$ cat src/rtl/cmp_pkg.sv
// Shared types for the sequential magnitude comparator: FSM states,
// cascade decode and the one-hot {less, equal, greater} result encoding.
package cmp_pkg;

    typedef enum logic {
        ST_IDLE,
        ST_CMP
    } state_t;

    // Result bits map directly onto {lout, eout, gout}
    typedef enum logic [2:0] {
        RES_NONE = 3'b000,
        RES_LT   = 3'b100,
        RES_EQ   = 3'b010,
        RES_GT   = 3'b001
    } res_t;

    // How the higher-order stage constrains this comparison
    typedef enum logic [1:0] {
        CASC_CMP,
        CASC_GT,
        CASC_LT
    } casc_t;

    // ein wins, then gin; anything else is treated as less (lin implied)
    function automatic casc_t casc_decode(input logic ein, input logic gin);
        if (ein)      return CASC_CMP;
        else if (gin) return CASC_GT;
        else          return CASC_LT;
    endfunction

endpackage

$ cat src/rtl/digit_comparator.sv
// Combinational compare of one DIGIT-wide slice of the operands.
module digit_comparator #(
    parameter int unsigned DIGIT = 4
) (
    input  logic [DIGIT-1:0] a,
    input  logic [DIGIT-1:0] b,
    output logic             lt,
    output logic             eq,
    output logic             gt
);

    // Unsigned relation of the two digits
    always_comb begin
        lt = (a < b);
        eq = (a == b);
        gt = (a > b);
    end

endmodule

$ cat src/rtl/seq_magnitude_comparator.sv
// Digit-serial magnitude comparator: examines DIGIT bits per cycle from the
// MSB end and stops at the first unequal digit, with cascade inputs so that
// several stages can be chained.
module seq_magnitude_comparator
    import cmp_pkg::*;
#(
    parameter int unsigned WIDTH = 32,
    parameter int unsigned DIGIT = 4
) (
    input  logic             clk,
    input  logic             rstn,
    input  logic             start,
    input  logic [WIDTH-1:0] a,
    input  logic [WIDTH-1:0] b,
    input  logic             signed_mode,
    input  logic             lin,
    input  logic             ein,
    input  logic             gin,
    output logic             busy,
    output logic             done,
    output logic             lout,
    output logic             eout,
    output logic             gout
);

    localparam int unsigned NDIG = WIDTH / DIGIT;
    localparam int unsigned CW   = (NDIG > 1) ? $clog2(NDIG) : 1;
    localparam logic [CW-1:0] LAST_DIG = CW'(NDIG - 1);

    generate
        if ((WIDTH % DIGIT) != 0) begin : g_bad_digit
            $error("seq_magnitude_comparator: WIDTH must be a multiple of DIGIT");
        end
    endgenerate

    state_t           state_q, state_d;
    logic [CW-1:0]    cnt_q, cnt_d;
    logic [WIDTH-1:0] a_q, a_d;
    logic [WIDTH-1:0] b_q, b_d;
    casc_t            casc_q, casc_d;
    res_t             res_q, res_d;
    logic             done_q, done_d;

    logic             dig_lt, dig_eq, dig_gt;
    logic [WIDTH-1:0] sign_flip;

    // lin carries no information beyond !ein && !gin
    logic             unused_lin;
    assign unused_lin = lin;

    // Operands shift left each cycle, so the digit under test is always the top one
    digit_comparator #(
        .DIGIT (DIGIT)
    ) u_digit (
        .a  (a_q[WIDTH-1 -: DIGIT]),
        .b  (b_q[WIDTH-1 -: DIGIT]),
        .lt (dig_lt),
        .eq (dig_eq),
        .gt (dig_gt)
    );

    // Next-state, operand shift and result decision
    always_comb begin
        state_d   = state_q;
        cnt_d     = cnt_q;
        a_d       = a_q;
        b_d       = b_q;
        casc_d    = casc_q;
        res_d     = res_q;
        done_d    = 1'b0;
        // Flipping the sign bit maps two's-complement order onto unsigned order
        sign_flip = signed_mode ? (WIDTH'(1) << (WIDTH - 1)) : '0;

        case (state_q)
            ST_IDLE: begin
                if (start) begin
                    state_d = ST_CMP;
                    cnt_d   = '0;
                    a_d     = a ^ sign_flip;
                    b_d     = b ^ sign_flip;
                    casc_d  = casc_decode(ein, gin);
                end
            end
            ST_CMP: begin
                if (casc_q == CASC_GT) begin
                    res_d   = RES_GT;
                    done_d  = 1'b1;
                    state_d = ST_IDLE;
                end else if (casc_q == CASC_LT) begin
                    res_d   = RES_LT;
                    done_d  = 1'b1;
                    state_d = ST_IDLE;
                end else if (!dig_eq) begin
                    res_d   = dig_lt ? RES_LT : (dig_gt ? RES_GT : RES_NONE);
                    done_d  = 1'b1;
                    state_d = ST_IDLE;
                end else if (cnt_q == LAST_DIG) begin
                    res_d   = RES_EQ;
                    done_d  = 1'b1;
                    state_d = ST_IDLE;
                end else begin
                    cnt_d = cnt_q + CW'(1);
                    a_d   = a_q << DIGIT;
                    b_d   = b_q << DIGIT;
                end
            end
            default: state_d = ST_IDLE;
        endcase
    end

    // State, datapath and result registers
    always_ff @(posedge clk or negedge rstn) begin
        if (!rstn) begin
            state_q <= ST_IDLE;
            cnt_q   <= '0;
            a_q     <= '0;
            b_q     <= '0;
            casc_q  <= CASC_CMP;
            res_q   <= RES_NONE;
            done_q  <= 1'b0;
        end else begin
            state_q <= state_d;
            cnt_q   <= cnt_d;
            a_q     <= a_d;
            b_q     <= b_d;
            casc_q  <= casc_d;
            res_q   <= res_d;
            done_q  <= done_d;
        end
    end

    assign busy               = (state_q == ST_CMP);
    assign done               = done_q;
    assign {lout, eout, gout} = res_q;

endmodule
$ cat config.mk
export PLATFORM = ihp-sg13g2
export DESIGN_NAME = seq_magnitude_comparator
export DESIGN_NICKNAME = d
export VERILOG_FILES = /design/src/rtl/cmp_pkg.sv /design/src/rtl/digit_comparator.sv /design/src/rtl/seq_magnitude_comparator.sv
export SDC_FILE = /design/constraint.sdc
export NUM_CORES = 1
export LEC_CHECK = 0
export BUFFER_PORTS_ARGS = -buffer_cell sg13g2_buf_2
export CORE_ASPECT_RATIO = 1.75
export CORE_UTILIZATION = 43
export CTS_BUF_LIST = sg13g2_buf_8
export CTS_CLUSTER_DIAMETER = 40
export DETAILED_ROUTE_END_ITERATION = 10
export PLACE_DENSITY = 0.66
export SETUP_SLACK_MARGIN = 0.2
export SYNTH_ARGS = -nofsm -noshare
export SYNTH_HDL_FRONTEND = slang
export SYNTH_HIERARCHICAL = 1
export SYNTH_SLANG_ARGS = --single-unit
$ cat constraint.sdc
create_clock -name clk -period 2.2 [get_ports clk]
set_clock_uncertainty 0.15 [all_clocks]
set_input_delay 0.11 -clock clk [delete_from_list [all_inputs] [get_ports clk]]
set_output_delay 0.11 -clock clk [all_outputs]
set_load 0.01 [all_outputs]
# Yosys cells after proc, flatten, opt, wreduce, memory -nomap -nowiden
# Index checks and enable logic that the tools add are counted.
[word_totals] regBits=74 inputBits=71 output_inout_bits=5 elab_cells=64
[classes] addsub=1 order_cmp=2 eq_ne=10 n_mux=38 bitwise=3 reduce_logical=3
[op_table] operator="2-to-1 mux 32 bit" n=11
[op_table] operator="one-hot mux 32 bit (2 select lines)" n=2
[op_table] operator="bitwise XOR 32 bit" n=2
[op_table] operator="2-to-1 mux 3 bit" n=10
[op_table] operator="2-to-1 mux 1 bit" n=11
[op_table] operator="inequality test 2 bit, second input constant" n=4
[op_table] operator="one-hot mux 3 bit (2 select lines)" n=1
[op_table] operator="AND reduction 5 bit" n=1
[op_table] operator="== test 4 bit" n=1
[op_table] operator="greater-than comparator 4 bit" n=1
[op_table] operator="< comparator 4 bit" n=1
[op_table] operator="2-to-1 mux 2 bit" n=2
[op_table] operator="inequality test 4 x 1 -> 1 bit, second input constant" n=1
[op_table] operator="AND reduction 2 bit" n=2
[op_table] operator="adder 3 x 1 -> 3 bit, second input constant" n=1
[op_table] operator="== test 3 bit, second input constant" n=1
[op_table] operator="== test 2 x 1 -> 1 bit, second input constant" n=1
[op_table] operator="== test 2 bit, second input constant" n=1
[op_table] operator="inequality test 2 x 1 -> 1 bit, second input constant" n=1
[op_table] operator="one-hot mux 1 bit (2 select lines)" n=1
[op_table] operator="NOT 1 bit" n=1

# Longest topological paths before layout
[logic_depth] ltp_word=6 ltp_mapped=9 depth_no_buf=7

# Modules after synthesis
# The synthesis kept the hierarchy.
[modules_own_cells] module="seq_magnitude_comparator" instances=1 cells_each=342 area_per_inst_um2=6021.8 seq_area_each_um2=3625.2
[modules_own_cells] module="digit_comparator" instances=1 cells_each=21 area_per_inst_um2=208.7 seq_area_each_um2=0.0

# Least setup slack after synthesis
# No wires, ideal clock.
[synth_timing] path_type="reg-to-reg" startpoint="reg b_q[31]" endpoint="reg a_q[4]" setup_ns=0.138 arrival_ns=1.343 t_required_ns=1.912 slack_ns=0.569 path_stages_with_launch=10 path_buffers=2 period_less_slack_ns=1.631 cell_sequence="dfrbpq_1 xnor2_1 nand3_1 nor4_1 nand2_1 nor3_2 nor2_1 buf_4 buf_2 a221oi_1"
[synth_via] elab_chain_len=3
[synth_lines] element="start: declaration" line_no="seq_magnitude_comparator.sv:39" rtl="logic [WIDTH-1:0] b_q, b_d;"
[synth_lines] element="start signal: assignment" line_no="seq_magnitude_comparator.sv:117" rtl="b_q <= '0;"
[synth_lines] element="start signal: assignment" line_no="seq_magnitude_comparator.sv:125" rtl="b_q <= b_d;"
[synth_lines] element="== test 4 bit" line_no="digit_comparator.sv:15" rtl="eq = (a == b);"
[synth_lines] element="via dig_eq" line_no="seq_magnitude_comparator.sv:44" rtl="logic dig_lt, dig_eq, dig_gt;"
[synth_lines] element="inequality test 2 x 1 -> 1 bit (no source line)"
[synth_lines] element="AND reduction 5 bit (no source line)"
[synth_lines] element="end signal: assignment" line_no="seq_magnitude_comparator.sv:116" rtl="a_q <= '0;"
[synth_lines] element="end signal: assignment" line_no="seq_magnitude_comparator.sv:124" rtl="a_q <= a_d;"
[synth_lines] element="end: declaration" line_no="seq_magnitude_comparator.sv:38" rtl="logic [WIDTH-1:0] a_q, a_d;"
# The timed path passes the listed nets, and every way through them passes these cells.
# A chain may end at the register's enable or synchronous reset.

# Final worst setup path
[layout_timing] startpoint="reg b_q[31]" endpoint="reg a_q[20]"
# The elaborated chain is that of the path after synthesis.

==> reports/metrics.yaml <==
placement:
  dp.cells: 458
  io_buffers: 74
  dp_hpwl_mm: 9.477
  placed_cell_area_sq_um: 7014
  gp_congestion: 0.5163
synthesis:
  seq_area_frac_synth_pct: 58.18
  ys_top_cells_by_count: "dfrbpq_1 (74), inv_1 (70), nor2_1 (59), a221oi_1 (54), nand2_1 (21)"
  synth_most_common_cell: "dfrbpq_1"
  ys_seq_elements: 74
  synth-main-ff-cell: "dfrbpq_1"
  synth_top_area_share_pct: 58.18
  synthTopCellsByArea: "dfrbpq_1 (58%), a221oi_1 (13%), nor2_1 (6.9%), inv_1 (6.1%), nand2_1 (2.4%)"
  postSynthAreaPerCell_sq_um: 17.16
  netlist_area_sq_um: 6231
  synth_fp_nets: 434
  synth_area_leader_cell: "dfrbpq_1"
  synthCells: 363
  synth_cell_type_count: 28
  yosys_warnings: 4
worst_hold_path:
  hold_start: "a[31]"
  min_path_type: "input port to flop"
outcome:
  violations: "fanout limit"
  status: "complete, but fails checks"
power:
  p_per_area_nw_per_um2: 529.8
  ir_drop_v: 0.007109
  p_leak_nw: 405.1
global_route:
  grt_pass1_wl_mm: 20.10
  grt_start_max_net_pins: 17
  antenna_found_initial: 0
  overflow: 0
  track_usage_pct: 7.608
  grt_pass1_vias: 3153
floorplan:
  die_area_sq_um: 24470
  die-width_um: 126.0
  core-area_sq_um: 14060
  initial_core_util_pct: 44.32
  ioPinCount: 76
  n_tap_cell: 0
  num_rows: 41
  die_h_um: 194.2
worst_setup_path:
  crit_path_cell_trace: "xnor2_1, nand3_1, nor4_2, nand2_1, nor3_2, buf_1, buf_1, buf_1, a221oi_1"
  required_ps: 2140
  startpoint: "b_q[31]"
  critPathMostFrequentCell: "buf_1"
  critical_path_arrival_ps: 1760
  r2r_slack_ps: 380
  crit_fanout: 7
  crit_path_start_kind: "flop"
  crit_slowest_cell: "dfrbpq_1"
  slowest_delay_ps: 210
  worst-r2r-cell-count: 9
  reg2reg_to: "a_q[20]"
  r2r_start: "b_q[31]"
  endpoint_kind: "flop"
  critPathCapture: "a_q[20]"
  worst-setup-path-type: "flop to flop"
timing:
  drv_fanout: 1
  slew_violations: 0
  setup_tns_ps: 0
  finalSetupViolCount: 0
  fmax_mhz: 549.8
  hold_viol: 0
  holdWs_ps: 17.02
  finalCritPeriodShare_pct: 82.67
  tightest_slew_ps: 302.3
  min_period_ps: 1819
  relSlewSlack_pct: 87.94
  rsz0062_at_grt: "no"
finish:
  stdcell_count: 547
  layout-drive-gt1-share_pct: 18.83
  finish.instance_area_sq_um: 8549
  n_antenna_cell: 0
  finalNetCount: 614
  n_fill_cell: 739
  syn2layout_area_growth_pct: 37.22
  fin_util_pct: 60.81
clock_tree:
  post-cts-setup-buffers: 0
  clkSinkCount: 74
  h-tree-depth: 4
  cts_inserted_buffers: 17
  cts_buffer_depth: 2
  clk_latency_ps: 230
  cts_tree: "built"
  clkTransAtPathRegs_ps: 30
  cts_root_buffer: "buf_8"
routing:
  routed_via_density: 5.622
  wl_per_cell_um: 23.32
  drt-metal2-wl_mm: 7.546
  wl_metal4_um: 448
  drt_wl_total_mm: 12.76
  vias: 3075
  metal3WireLength_mm: 4.762
  drc_errors: 0
  drtIter0Drc: 188
  drt_pre_antenna_iters: 4
  antenna_left: 0
flow_run:
  drv_cap: 0
-- cell usage in the layout, fill, tap and decap left out, types with 6 or more instances in the layout --
cell type       n
a21oi_1         8
a221oi_1       54
a22oi_1         6
buf_1          37
buf_2          81
buf_8          17
dfrbpq_1       74
dlygate4sd3_1  66
inv_1          76
nand2_1        21
nor2_1         58
o21ai_1        15
-- worst max-delay path, delay by kind of cell (launching register included) --
family | cells | cell delay [ps]
xor+xnor | 1 | 100
buf+inv | 3 | 500
simple gates | 4 | 610
flops | 1 | 210
compound gates | 1 | 110
-- flip-flops by register name (all words and copies together) (netlist names) --
register	flops
a_q	32
b_q	32
cnt_q	3
done	1
res_q	3
casc_q	2
busy	1
-- through the flow --
step / setup WS [ps] / power [mW]
global placement: 307.0 / 3.502
global route: 232.5 / 4.751
floorplan: 568.9 / 3.246
CTS: 264.2 / 4.538
finish: 381.2 / 4.529
detailed placement: 290.0 / 3.539
-- power by group --
group	total, mW	switching [mW]	internal [mW]
clock	0.915	0.346	0.569
sequential	2.64	0.137	2.51
combinational	0.970	0.529	0.440
-- worst min-delay path by stage --
stage	end	slack (ps)	cells after the start
floorplan	a_q[0]	60	0
global placement	res_q[1]	120	2
detailed placement	a_q[0]	120	3
CTS	a_q[31]	5	4
global route	b_q[31]	20	4
finish	a_q[31]	20	4
-- layer usage --
layer / track usage (%) / vias up / share of wire (%)
Metal1: - / 1669 / -
Metal2: 21.64 / 1337 / 59
Metal3: 9.851 / 69 / 37
Metal4: 0.5474 / 0 / 3.5
Metal5: 0 / - / 0
-- logic make-up (layout without fill, tap and decap cells) --
logic type | count (synthesis) | count (layout) | share of synthesized area [%]
compound gates | 87 | 87 | 17.79
xor+xnor | 5 | 5 | 1.165
buf+inv | 93 | 277 | 9.494
flops | 74 | 74 | 58.18
simple gates | 104 | 104 | 13.37
-- final cells by class --
| class | instances | area (sq um) | area share, % |
|---|---|---|---|
| clock inverters | 6 | 32.66 | 0.3820 |
| repair buffers | 184 | 2081 | 24.34 |
| inverters | 70 | 381.0 | 4.457 |
| clock buffers | 17 | 401.0 | 4.690 |
| flip-flops and latches | 74 | 3625 | 42.40 |
| multi-input cells | 196 | 2029 | 23.73 |
-- repair_timing --
item | CTS | global route
endpoints found under the hold margin | 68 | 0
gates resized for setup | 0 | 7
endpoints found under the setup margin | 0 | 44
hold buffers | 66 | 0
No activity file was read; power rests on OpenSTA's default activity.
